File: config.mk
export PLATFORM = ihp-sg13g2
export DESIGN_NAME = alu_arbiter
export DESIGN_NICKNAME = d
export VERILOG_FILES = /design/src/rtl/alu_arb_pkg.sv /design/src/rtl/alu_arbiter_rr_pick2.sv /design/src/rtl/alu_arbiter.sv
export SDC_FILE = /design/constraint.sdc
export NUM_CORES = 1
export LEC_CHECK = 0
export BUFFER_PORTS_ARGS = -buffer_cell sg13g2_buf_2
export CORE_MARGIN = 20
export CORE_UTILIZATION = 36
export DETAILED_ROUTE_END_ITERATION = 8
export HOLD_SLACK_MARGIN = 0.06
export MAX_ROUTING_LAYER = Metal4
export PLACE_DENSITY = 0.63
export REMOVE_ABC_BUFFERS = 1
export SLEW_MARGIN = 40
export SYNTH_ARGS = -nofsm -noshare
export SYNTH_HDL_FRONTEND = slang
export SYNTH_SLANG_ARGS = --single-unit
export TNS_END_PERCENT = 100
File: constraint.sdc
create_clock -name clk -period 1.7 [get_ports clk]
set_input_delay 0.17 -clock clk [delete_from_list [all_inputs] [get_ports clk]]
set_output_delay 0.17 -clock clk [all_outputs]
set_load 0.02 [all_outputs]
File: src/rtl/alu_arb_pkg.sv
// Shared types and constants for the two-requester ALU arbiter.
package alu_arb_pkg;

    typedef enum logic [1:0] {
        S_IDLE   = 2'd0,
        S_ISSUE  = 2'd1,
        S_WAIT   = 2'd2,
        S_RETURN = 2'd3
    } arb_state_e;

    localparam logic [1:0] OP_ADD = 2'd0;
    localparam logic [1:0] OP_SUB = 2'd1;
    localparam logic [1:0] OP_MUL = 2'd2;
    localparam logic [1:0] OP_DIV = 2'd3;

    localparam int DEF_DATA_WIDTH     = 16;
    localparam int DEF_TIMEOUT_CYCLES = 255;

endpackage

File: src/rtl/alu_arbiter_rr_pick2.sv
// Two-way round-robin picker: on a tie, the side that did not win last time wins.
module rr_pick2 (
    input  logic i_valid0,
    input  logic i_valid1,
    input  logic i_last,
    output logic o_grant,
    output logic o_any
);

    always_comb begin
        o_any   = i_valid0 | i_valid1;
        o_grant = 1'b0;
        if (i_valid0 && i_valid1) begin
            o_grant = ~i_last;
        end else if (i_valid1) begin
            o_grant = 1'b1;
        end
    end

endmodule

File: src/rtl/alu_arbiter.sv
// Shares one multi-cycle ALU between two requesters, one transaction at a time.
// Optional issue timeout enabled with `define ALU_ARB_TIMEOUT_EN.
module alu_arbiter
    import alu_arb_pkg::*;
#(
    parameter int DATA_WIDTH     = DEF_DATA_WIDTH,
    parameter int TIMEOUT_CYCLES = DEF_TIMEOUT_CYCLES
) (
    input  logic                  clk,
    input  logic                  rst,
    input  logic [DATA_WIDTH-1:0] i_req0_a,
    input  logic [DATA_WIDTH-1:0] i_req0_b,
    input  logic [1:0]            i_req0_op,
    input  logic                  i_req0_signed,
    input  logic                  i_req0_valid,
    output logic                  o_req0_ready,
    output logic [DATA_WIDTH-1:0] o_req0_result,
    output logic                  o_req0_error,
    output logic                  o_req0_result_valid,
    input  logic                  i_req0_result_ready,
    input  logic [DATA_WIDTH-1:0] i_req1_a,
    input  logic [DATA_WIDTH-1:0] i_req1_b,
    input  logic [1:0]            i_req1_op,
    input  logic                  i_req1_signed,
    input  logic                  i_req1_valid,
    output logic                  o_req1_ready,
    output logic [DATA_WIDTH-1:0] o_req1_result,
    output logic                  o_req1_error,
    output logic                  o_req1_result_valid,
    input  logic                  i_req1_result_ready,
    output logic [DATA_WIDTH-1:0] o_alu_input_a,
    output logic [DATA_WIDTH-1:0] o_alu_input_b,
    output logic [1:0]            o_alu_input_op,
    output logic                  o_alu_input_signed,
    output logic                  o_alu_input_valid,
    input  logic                  i_alu_input_ready,
    input  logic [DATA_WIDTH-1:0] i_alu_result,
    input  logic                  i_alu_error,
    input  logic                  i_alu_valid,
    output logic                  o_alu_result_ready,
    output logic                  o_busy,
    output logic                  o_grant
);

    arb_state_e            state_q, state_d;
    logic                  grant_q, grant_d;
    logic [DATA_WIDTH-1:0] a_q, a_d;
    logic [DATA_WIDTH-1:0] b_q, b_d;
    logic [1:0]            op_q, op_d;
    logic                  signed_q, signed_d;
    logic [DATA_WIDTH-1:0] result_q, result_d;
    logic                  error_q, error_d;
    logic                  pick;
    logic                  pick_any;
    logic                  owner_ready;
    logic                  timeout_hit;

    rr_pick2 u_pick (
        .i_valid0 (i_req0_valid),
        .i_valid1 (i_req1_valid),
        .i_last   (grant_q),
        .o_grant  (pick),
        .o_any    (pick_any)
    );

`ifdef ALU_ARB_TIMEOUT_EN
    localparam int CNT_W = ($clog2(TIMEOUT_CYCLES + 1) > 8) ?
                           $clog2(TIMEOUT_CYCLES + 1) : 8;
    localparam logic [CNT_W-1:0] CNT_LAST = CNT_W'(TIMEOUT_CYCLES - 1);

    logic [CNT_W-1:0] cnt_q, cnt_d;

    always_comb begin
        cnt_d = '0;
        if (state_q == S_ISSUE) begin
            cnt_d = cnt_q + 1'b1;
        end
    end

    always_ff @(posedge clk) begin
        if (rst) begin
            cnt_q <= '0;
        end else begin
            cnt_q <= cnt_d;
        end
    end

    assign timeout_hit = (cnt_q == CNT_LAST);
`else
    // Without the timeout the ISSUE state simply waits for the ALU.
    logic [31:0] unused_timeout;
    assign unused_timeout = 32'(TIMEOUT_CYCLES);
    assign timeout_hit    = 1'b0;
`endif

    assign owner_ready = grant_q ? i_req1_result_ready : i_req0_result_ready;

    always_comb begin
        state_d      = state_q;
        grant_d      = grant_q;
        a_d          = a_q;
        b_d          = b_q;
        op_d         = op_q;
        signed_d     = signed_q;
        result_d     = result_q;
        error_d      = error_q;
        o_req0_ready = 1'b0;
        o_req1_ready = 1'b0;
        unique case (state_q)
            S_IDLE: begin
                if (pick_any && !rst) begin
                    o_req0_ready = ~pick;
                    o_req1_ready = pick;
                    grant_d      = pick;
                    a_d          = pick ? i_req1_a : i_req0_a;
                    b_d          = pick ? i_req1_b : i_req0_b;
                    op_d         = pick ? i_req1_op : i_req0_op;
                    signed_d     = pick ? i_req1_signed : i_req0_signed;
                    state_d      = S_ISSUE;
                end
            end
            S_ISSUE: begin
                if (i_alu_input_ready) begin
                    state_d = S_WAIT;
                end else if (timeout_hit) begin
                    result_d = '0;
                    error_d  = 1'b1;
                    state_d  = S_RETURN;
                end
            end
            S_WAIT: begin
                if (i_alu_valid) begin
                    result_d = i_alu_result;
                    error_d  = i_alu_error;
                    state_d  = S_RETURN;
                end
            end
            S_RETURN: begin
                if (owner_ready) begin
                    state_d = S_IDLE;
                end
            end
            default: state_d = S_IDLE;
        endcase
    end

    always_ff @(posedge clk) begin
        if (rst) begin
            state_q  <= S_IDLE;
            grant_q  <= 1'b1;
            a_q      <= '0;
            b_q      <= '0;
            op_q     <= '0;
            signed_q <= 1'b0;
            result_q <= '0;
            error_q  <= 1'b0;
        end else begin
            state_q  <= state_d;
            grant_q  <= grant_d;
            a_q      <= a_d;
            b_q      <= b_d;
            op_q     <= op_d;
            signed_q <= signed_d;
            result_q <= result_d;
            error_q  <= error_d;
        end
    end

    assign o_alu_input_a      = a_q;
    assign o_alu_input_b      = b_q;
    assign o_alu_input_op     = op_q;
    assign o_alu_input_signed = signed_q;
    assign o_alu_input_valid  = (state_q == S_ISSUE);
    assign o_alu_result_ready = (state_q == S_WAIT);
    assign o_busy             = (state_q != S_IDLE);
    assign o_grant            = grant_q;

    // Result data is only ever shown on the owner's channel.
    assign o_req0_result_valid = (state_q == S_RETURN) && !grant_q;
    assign o_req1_result_valid = (state_q == S_RETURN) && grant_q;
    assign o_req0_result       = grant_q ? '0 : result_q;
    assign o_req1_result       = grant_q ? result_q : '0;
    assign o_req0_error        = !grant_q && error_q;
    assign o_req1_error        = grant_q && error_q;

endmodule

==> results of run 1 <==
-- placed cells by master (no fill, tap or decap) --
cell / count
a221oi_1: 35
buf_1: 43
nor3_1: 1
buf_2: 171
buf_4: 9
dfrbpq_1: 55
o21ai_1: 2
nand2b_1: 1
a21oi_1: 56
and3_1: 1
inv_1: 39
or3_2: 1
nand2_2: 1
nor2b_1: 20
nor2_1: 4
tiehi: 55
nand2_1: 73
and2_1: 19
or2_1: 1
nor2_2: 1
-- cell type report --
type,count,area [um^2],area share
Inverter,38,207,0.0282
Clock buffer,9,131,0.0178
Clock inverter,1,5.44,0.000743
Tie cell,55,399,0.0545
Multi-Input combinational cell,216,2020,0.276
Timing Repair Buffer,214,1860,0.254
Sequential cell,55,2690,0.368
-- kinds of logic after synthesis --
kind of cell / Yosys count / share of synthesized area
simple gates: 123 / 0.182
compound gates: 93 / 0.191
buf+inv: 67 / 0.129
flops: 55 / 0.497
other cells: 1 / 0.00134
-- cells in the mapped netlist --
master	n
nand2_1	73
a21oi_1	56
dfrbpq_1	55
inv_1	38
a221oi_1	35
nor2b_1	20
and2_1	19
buf_1	15
buf_16	5
buf_8	5
buf_2	4
nor2_1	4
o21ai_1	2
and3_1	1
nand2_2	1
nand2b_1	1
nor2_2	1
nor3_1	1
or2_1	1
or3_2	1
tiehi	1
-- layer usage --
metal   up-vias  global-route usage  share of wire
Metal1     1626                   -              -
Metal4        0                   0         0.0030
Metal3       18               0.130           0.51
Metal5        -                   -              0
Metal2     1311               0.162           0.48
-- power breakdown --
part | switching (mW) | internal, mW | total, mW
sequential | 0.0380 | 1.87 | 1.91
combinational | 0.272 | 0.196 | 0.469
clock | 0.270 | 0.197 | 0.468
total | 0.581 | 2.26 | 2.84
-- critical path, stage by stage (launching register included) --
cell and delay, ps:
dfrbpq_1 250, buf_1 180, buf_1 140, buf_1 130, buf_1 160, and2_1 130
buf_2 110
-- registers in the layout, summed over array words and instances, names as in the netlist --
signal	cells
o_alu_input_signed	1
o_grant	1
o_alu_input_op	2
o_alu_input_b	16
error_q	1
state_q	2
o_alu_input_a	16
result_q	16
-- final timing paths --
check                           startpoint                             to  slack (ps)  cells past startpoint
min                        i_alu_result[4]       result_q[4]$_SDFFE_PP0P_         110                      3
min reg2reg  o_alu_input_b[5]$_SDFFE_PP0P_  o_alu_input_b[5]$_SDFFE_PP0P_         310                      2
max                   o_grant$_SDFFE_PP1P_              o_req1_result[13]         220                      6
max reg2reg           o_grant$_SDFFE_PP1P_  o_alu_input_a[3]$_SDFFE_PP0P_         460                      6
-- through the flow --
stage	worst slack [ps]	area [um^2]
2_1_floorplan	166	5320
3_5_place_dp	449	7190
5_1_grt	77.4	7320
6_report	224	7320
3_3_place_gp	478	7190
4_1_cts	203	7320
==> metrics.csv, run 1 <==
stage;metric;value;unit
outcome;status;finished clean;
final_layout;fill cell instance count of the final layout;877;
routing;Remaining DRCs;0;
clock_tree;worst-case clock buffer depth;2;
synth;cell taking the most area after synthesis;dfrbpq_1;
routing;Metal3 routed WL;7.46;mm
global_routing;initial antenna violation count;0;
global_routing;leftover overflow at the end of global routing;0;
synth;portion of the post-synthesis area used by sequential elements;0.497;
floorplanning;core outline area;14300;um^2
sta;final count of hold timing violations;0;
clock_tree;number of buffers inserted by post-CTS setup repair;0;
critical_path;CP Data Required Time;1530;ps
global_routing;global-route wire length before repair;21.3;mm
sta;pins over their fanout limit;0;
floorplanning;top-level port count;172;
clock_tree;depth of the CTS H-tree;3;
final_layout;area added between synthesis and finish;35.1;%
critical_path;maximum fanout count along the critical path;8;
routing;Metal4 wirelength from detailed routing;43;um
sta;max frequency;677;MHz
clock_tree;clock transition time at the flip-flop clock pins of the worst setup and hold paths;50;ps
min_path;min-delay worst type;in -> reg;
routing;1st-iter DRT viols;93;
sta;worst slack on hold paths;106;ps
synth;Syn Inst Count;339;
clock_tree;total of hold buffers inserted after clock tree synthesis;0;
sta;unrepaired setup endpoints after global routing;false;
global_routing;number of global-route vias before repair;3176;
synth;mapped cell area;5420;um^2
final_layout;Antenna Cells;0;
floorplanning;Die Outline Area;26500;um^2
sta;Setup TNS;0;ps
final_layout;ratio of cells with drive above 1 in the final layout;0.311;
routing;WL/cell;24.7;um
synth;Yosys Warn Count;1;
clock_tree;CTS Buf Count;9;
synth;FF+latch count, synth;55;
floorplanning;well-tap cell count;0;
power;Max rail drop VDD;5.31;mV
synth;Synth top area share;0.497;
run;MaxCap Viol Count;0;
routing;vias per std cell;5.03;
placed_design;# port buffers;171;
floorplanning;initial standard-cell utilization of the core;0.378;
routing;total via count after detailed routing;2955;
clock_tree;clock insertion delay at the later pin of the skew report;230;ps
critical_path;data arrival time of the critical path;1310;ps
global_routing;total global routing track utilization;0.100;
routing;number of iterations in the first detailed-routing pass;4;
synth;count of distinct cell types in the synthesized netlist;21;
sta;time the final worst path needs with I/O delays and setup;1480;ps
clock_tree;CTS tree;done;
sta;Setup-failing EPs final;0;
sta;Slew Viols, Final;0;
critical_path;critical path capture point type;output port;
clock_tree;CTS sink cnt;55;
routing;sum of routed wire segments on Metal2;7.04;mm
power;power per unit of standard cell area;388;nW/um^2
placed_design;DPL Wire Length;12.5;mm
critical_path;startpoint type of the worst setup path;flip-flop;
power;PnR Total Power;2.84;mW
synth;post-synthesis area per instance;16.0;um^2
synth;main area contributors after synthesis;dfrbpq_1, nand2_1, a221oi_1, a21oi_1, buf_16;
critical_path;class of the most critical setup path;reg -> out;
sta;Setup Skew;5.07;ps
final_layout;final core utilization;0.511;
clock_tree;post-cts sizing count;0;
final_layout;Final nets;684;
floorplanning;row cnt;31;
power;Pleak;468;nW
routing;number of nets still failing antenna checks after routing;0;
clock_tree;Clock Root Buffer;buf_4;
floorplanning;Die Ht;163;um
sta;transition at the pin with the smallest max-transition slack;223;ps
placed_design;Cells after DPL;578;
placed_design;weighted congestion at the end of routability-driven global placement;0.750;
routing;WL final;14.5;mm
floorplanning;horizontal die dimension;163;um
sta;portion of the clock cycle consumed by the worst path in the final layout;0.868;
final_layout;Layout Cells excl Fill;588;
sta;normalized max-slew margin;0.911;
global_routing;pin count of the biggest net entering global routing;9;
(Power assumes the default switching activity.)
==> run 2, diff against run 1 <==
Settings changed: CORE_MARGIN 20 to 18, CORE_UTILIZATION 36 to 35, PLACE_DENSITY 0.63 to 0.61.
==> run 2 against run 1 <==
Compared with the run above:
- first-iteration DRC count up 12%
- flip-flop and latch count unchanged
- register-to-register slack about the same
- die area is 2.8% lower
- maximum frequency grew 8.7%
- clock power decreased by 1%
- clock-buffer cell count did not move
- sequential share of layout area about the same
- combinational power hardly changed
- non-clock buffer count increased by 1
- worst hold slack got worse by 3.3 ps
- highest routed layer unchanged
==> metrics.csv, run 2 (synthesis results as in run 1) <==
stage;metric;value;unit
outcome;status;finished clean;
global_routing;leftover overflow at the end of global routing;0;
final_layout;leading cell types in the layout, fill and taps excluded;buf_2, nand2_1, a21oi_1;
power;PnR Total Power;2.84;mW
final_layout;footprint of the flip-flops and latches;2690;um^2
power;Pleak;508;nW
sta;pins over their fanout limit;0;
critical_path;startpoint type of the worst setup path;flip-flop;
global_routing;total global routing track utilization;0.106;
routing;total via count after detailed routing;2982;
routing;1st-iter DRT viols;104;
global_routing;Most Crowded Layer GR;Metal2;
clock_tree;CTS sink cnt;55;
clock_tree;total of hold buffers inserted after clock tree synthesis;0;
placed_design;worst setup slack after placement;463;ps
floorplanning;core outline area;15000;um^2
final_layout;area occupied by multi-input gates;2020;um^2
critical_path;class of the most critical setup path;reg -> out;
min_path;min-delay worst type;in -> reg;
sta;max frequency;736;MHz
power;power per unit of standard cell area;387;nW/um^2
clock_tree;worst-case clock buffer depth;2;
clock_tree;CTS Buf Count;9;
sta;unrepaired setup endpoints after global routing;false;
clock_tree;clock insertion delay at the later pin of the skew report;230;ps
global_routing;Metal3 track demand over resource in global routing;0.137;
final_layout;fill cell instance count of the final layout;926;
floorplanning;well-tap cell count;0;
run;MaxCap Viol Count;0;
critical_path;critical path capture point type;output port;
sta;Setup TNS;0;ps
floorplanning;top-level port count;172;
sta;portion of the clock cycle consumed by the worst path in the final layout;0.799;
global_routing;Metal2 usage;0.170;
floorplanning;horizontal die dimension;160;um
clock_tree;post-cts sizing count;0;
clock_tree;number of buffers inserted by post-CTS setup repair;0;
critical_path;data arrival time of the critical path;1190;ps
critical_path;worst-path cell chain;or2_1, or3_2, buf_1, nor2_2, buf_2;
global_routing;number of global-route vias before repair;3321;
placed_design;weighted congestion at the end of routability-driven global placement;0.739;
routing;number of nets still failing antenna checks after routing;0;
final_layout;Final nets;685;
final_layout;Antenna Cells;0;
routing;WL final;14.3;mm
global_routing;initial antenna violation count;0;
global_routing;Metal4 layer usage reported by global route;0;
placed_design;DPL Wire Length;12.3;mm
global_routing;global-route wire length before repair;22.0;mm
sta;final count of hold timing violations;0;
sta;transition at the pin with the smallest max-transition slack;232;ps
placed_design;# port buffers;171;
routing;number of iterations in the first detailed-routing pass;4;
sta;normalized max-slew margin;0.907;
routing;Remaining DRCs;0;
floorplanning;Die Ht;160;um
global_routing;pin count of the biggest net entering global routing;9;
routing;vias per std cell;5.06;
final_layout;area added between synthesis and finish;35.2;%
clock_tree;clock transition time at the flip-flop clock pins of the worst setup and hold paths;50;ps
sta;post-route worst setup slack;342;ps
sta;Slew Viols, Final;0;
clock_tree;CTS tree;done;
final_layout;post-route cell area;7330;um^2
routing;WL/cell;24.3;um
placed_design;placed cell area;7200;um^2
floorplanning;Die Outline Area;25700;um^2
power;Max rail drop VDD;8.75;mV
final_layout;ratio of cells with drive above 1 in the final layout;0.312;
clock_tree;depth of the CTS H-tree;3;
critical_path;Worst R2R Setup Slack;450;ps
floorplanning;initial standard-cell utilization of the core;0.362;
clock_tree;Clock Root Buffer;buf_4;
critical_path;maximum fanout count along the critical path;7;
critical_path;library cell contributing the largest single delay on the critical path;dfrbpq_1;
sta;Setup-failing EPs final;0;
final_layout;most common cell after layout, fill and taps aside;buf_2;
floorplanning;row cnt;32;
final_layout;Layout Cells excl Fill;589;
critical_path;CP Data Required Time;1530;ps
placed_design;Cells after DPL;579;
sta;time the final worst path needs with I/O delays and setup;1360;ps
sta;Setup Skew;2.57;ps
critical_path;Crit path largest cell delay;230;ps
## run 2: cell count changes in the layout (fill, tap and decap cells not counted)
cell,change
buf_2,+1
## run 2: area by class of cell
cell class / instances / area share
multi-input combinational: 216 / 0.276
clock inverter: 1 / 0.000742
inverter: 38 / 0.0282
tie: 55 / 0.0544
timing repair buffer: 215 / 0.255
clock buffer: 9 / 0.0178
sequential: 55 / 0.367
## run 2: path summary, 6_finish.rpt
| check | from | end | cells after the start |
|---|---|---|---|
| worst max-delay path | state_q[1]$_SDFFE_PP0P_ | o_req1_ready | 5 |
| worst min-delay path | i_alu_result[13] | result_q[13]$_SDFFE_PP0P_ | 3 |
| worst min register to register | o_alu_input_a[3]$_SDFFE_PP0P_ | o_alu_input_a[3]$_SDFFE_PP0P_ | 2 |
| worst max register to register | state_q[1]$_SDFFE_PP0P_ | o_alu_input_b[6]$_SDFFE_PP0P_ | 5 |
## run 2: stage by stage
step,hold slack [ps],util
3_3_place_gp,294,0.480
6_report,103,0.489
3_5_place_dp,297,0.480
2_1_floorplan,223,-
4_1_cts,93.1,0.489
5_1_grt,87.1,0.489
## run 2: layer usage
| layer | wire [um] | part of all wire | up-vias |
|---|---|---|---|
| Metal1 | - | - | 1620 |
| Metal4 | 78 | 0.0055 | 0 |
| Metal2 | 6830 | 0.48 | 1335 |
| Metal3 | 7390 | 0.52 | 27 |
| Metal5 | 0 | 0 | - |
## run 2: power breakdown
part           internal, mW  switching [mW]
Sequential             1.87          0.0397
Clock                 0.197           0.265
Combinational         0.197           0.270
Total                  2.26           0.575
## run 2: worst max-delay path, delay by kind of cell, from the launching register on
family	cells	cell delay, ps
buf+inv	2	280
simple gates	3	430
flops	1	230
==> run 3, diff against run 2 <==
Settings changed: ABC_AREA set to 1, PLACE_DENSITY 0.61 to 0.6.
Clock period 1.7 ns to 1.4 ns, I/O delays scaled along.
==> run 3 against run 2 <==
Compared with the run above:
- synthesized area grew 7.5%
- critical path depth up 2
- via count is 10% higher
- critical path type unchanged
- die area increased by 5.8%
- clock-buffer cell count stayed put
- wire length rose by 2.8%
- flip-flop and latch count unchanged
- sequential share of layout area fell by 3.9 points
- synthesized cell count grew 28%
- global-route usage shrank 0.69 points
- power rose by 61%
- clock power increased by 21%
==> metrics.csv, run 3 <==
stage;metric;value;unit
outcome;status;finished clean;
floorplanning;horizontal die dimension;165;um
clock_tree;worst-case clock buffer depth;2;
sta;final count of hold timing violations;0;
placed_design;weighted congestion at the end of routability-driven global placement;0.673;
final_layout;area occupied by multi-input gates;2340;um^2
routing;1st-iter DRT viols;115;
placed_design;DPL Wire Length;12.6;mm
synth;portion of the post-synthesis area used by sequential elements;0.462;
sta;unrepaired setup endpoints after global routing;false;
min_path;Hold Path Stages;3;
critical_path;Worst R2R Path Depth;8;
final_layout;Layout Cells excl Fill;709;
synth;FF+latch count, synth;55;
synth;leading post-synthesis cells by instance count;nand2_1, inv_1, dfrbpq_1;
power;PnR Total Power;4.56;mW
final_layout;Antenna Cells;0;
clock_tree;CTS Buf Count;9;
floorplanning;Die Ht;165;um
synth;cell taking the most area after synthesis;dfrbpq_1;
floorplanning;Die Outline Area;27200;um^2
clock_tree;CTS tree;done;
clock_tree;Clock Root Buffer;buf_4;
critical_path;worst-path cell chain;inv_4, nand2_2, nor3_2, inv_4, buf_1, nor2_2, buf_2;
placed_design;# port buffers;171;
placed_design;worst setup slack after placement;53.2;ps
sta;portion of the clock cycle consumed by the worst path in the final layout;0.899;
critical_path;data arrival time of the critical path;1120;ps
global_routing;number of global-route vias before repair;3316;
clock_tree;clock transition time at the flip-flop clock pins of the worst setup and hold paths;50;ps
power;Max rail drop VDD;13.4;mV
routing;total via count after detailed routing;3281;
routing;number of nets still failing antenna checks after routing;0;
run;MaxCap Viol Count;0;
synth;Synth top area share;0.462;
final_layout;area added between synthesis and finish;40.8;%
sta;time the final worst path needs with I/O delays and setup;1260;ps
clock_tree;clock insertion delay at the later pin of the skew report;230;ps
sta;post-route worst setup slack;142;ps
sta;pins over their fanout limit;0;
floorplanning;top-level port count;172;
min_path;hold-critical path endpoint;result_q[8]$_SDFFE_PP0P_;
global_routing;global-route wire length before repair;21.9;mm
global_routing;leftover overflow at the end of global routing;0;
global_routing;pin count of the biggest net entering global routing;9;
critical_path;startpoint type of the worst setup path;flip-flop;
routing;WL final;14.7;mm
global_routing;total global routing track utilization;0.0987;
sta;Slew Viols, Final;0;
critical_path;Largest delay share family, worst path;buffers and inverters;
critical_path;most frequent cell on the critical path;inv_4;
critical_path;worst reg2reg endpoint;result_q[6]$_SDFFE_PP0P_;
floorplanning;core outline area;16000;um^2
critical_path;Worst R2R Setup Slack;160;ps
power;Pleak;520;nW
synth;most repeated cell in the gate-level netlist after synthesis;nand2_1;
synth;Syn Inst Count;435;
synth;post-synthesis area per instance;13.4;um^2
sta;normalized max-slew margin;0.932;
power;power per unit of standard cell area;556;nW/um^2
routing;Metal4 wirelength from detailed routing;135;um
min_path;min-delay worst type;in -> reg;
min_path;hold path start;i_alu_result[8];
routing;WL/cell;20.7;um
routing;number of iterations in the first detailed-routing pass;4;
synth;count of distinct cell types in the synthesized netlist;21;
sta;transition at the pin with the smallest max-transition slack;170;ps
synth;Yosys Warn Count;1;
final_layout;final core utilization;0.511;
routing;vias per std cell;4.63;
synth;most instantiated flip-flop cell in the synthesis netlist;dfrbpq_1;
sta;Setup Skew;5.86;ps
routing;Remaining DRCs;0;
critical_path;Crit path largest cell delay;230;ps
clock_tree;CTS sink cnt;55;
final_layout;ratio of cells with drive above 1 in the final layout;0.296;
sta;Setup-failing EPs final;0;
floorplanning;well-tap cell count;0;
global_routing;initial antenna violation count;0;
critical_path;Crit path buffers/inverters;4;
critical_path;critical path capture point type;output port;
clock_tree;depth of the CTS H-tree;3;
synth;main area contributors after synthesis;dfrbpq_1, nand2_1, o21ai_1, inv_1, a21oi_1;
final_layout;fill cell instance count of the final layout;1023;
critical_path;CP Data Required Time;1260;ps
floorplanning;row cnt;33;
final_layout;most common cell after layout, fill and taps aside;buf_2;
routing;Top Layer Used;Metal4;
final_layout;leading cell types in the layout, fill and taps excluded;buf_2, nand2_1, inv_1;
critical_path;library cell contributing the largest single delay on the critical path;dfrbpq_1;
critical_path;maximum fanout count along the critical path;8;
routing;sum of routed wire segments on Metal2;9.11;mm
sta;worst slack on hold paths;78.0;ps
sta;max frequency;795;MHz
final_layout;Final nets;805;
critical_path;Crit Reg-Reg Startpoint;state_q[1]$_SDFFE_PP0P_;
synth;mapped cell area;5830;um^2
floorplanning;initial standard-cell utilization of the core;0.363;
routing;Metal3 routed WL;5.46;mm
final_layout;footprint of the flip-flops and latches;2700;um^2
critical_path;class of the most critical setup path;reg -> out;
placed_design;Cells after DPL;683;
==> run 3: worst register-to-register path, stage by stage, from the launching register on <==
cell	delay, ps
dfrbpq_1	240
inv_4	50
nor3_2	100
buf_8	110
buf_8	70
buf_1	150
buf_1	210
o21ai_1	110
a21oi_2	60
==> run 3: cell type report <==
type / count / share of cell area
timing repair buffer: 237 / 0.268
tie: 55 / 0.0487
sequential: 55 / 0.329
clock buffer: 9 / 0.0159
multi-input combinational: 277 / 0.286
inverter: 75 / 0.0520
clock inverter: 1 / 0.000664
==> run 3: power by group <==
group,internal [mW],total (mW),switching [mW]
Sequential,2.49,2.62,0.124
Clock,0.239,0.559,0.319
Combinational,0.577,1.39,0.808
==> run 3: what timing repair did <==
item | in CTS | in global routing
endpoints found under the setup margin | 0 | 6
setup buffers | 0 | 2
resized for setup | 0 | 3
endpoints found under the hold margin | 3 | 11
hold buffers | 3 | 11
==> run 3: metal layers <==
layer	GRT usage	vias to the layer above
Metal1	-	1874
Metal2	0.196	1389
Metal3	0.0996	18
Metal4	0	0
Metal5	-	-
==> run 3: cells by family after synthesis <==
family	share of synthesized area
buffers and inverters	0.134
DFF	0.462
and+or+nand+nor	0.227
other	0.00125
AOI/OAI and AO/OA	0.176
==> run 3: through the flow <==
step,area (um^2),TNS (ps)
CTS,7990,0
detailed placement,7800,0
global placement,7780,0
finish,8200,0
floorplan,5860,-23430
global route,8200,0
==> run 3: worst max-delay path by stage <==
stage,startpoint,end,slack (ps),cells past startpoint
2_1_floorplan,o_grant$_SDFFE_PP1P_,o_grant$_SDFFE_PP1P_,-630,5
3_3_place_gp,o_grant$_SDFFE_PP1P_,o_alu_input_a[15]$_SDFFE_PP0P_,270,8
3_5_place_dp,state_q[1]$_SDFFE_PP0P_,result_q[9]$_SDFFE_PP0P_,50,7
4_1_cts,state_q[1]$_SDFFE_PP0P_,result_q[9]$_SDFFE_PP0P_,40,7
5_1_grt,o_grant$_SDFFE_PP1P_,o_req0_ready,10,6
6_report,state_q[1]$_SDFFE_PP0P_,o_req1_ready,140,7
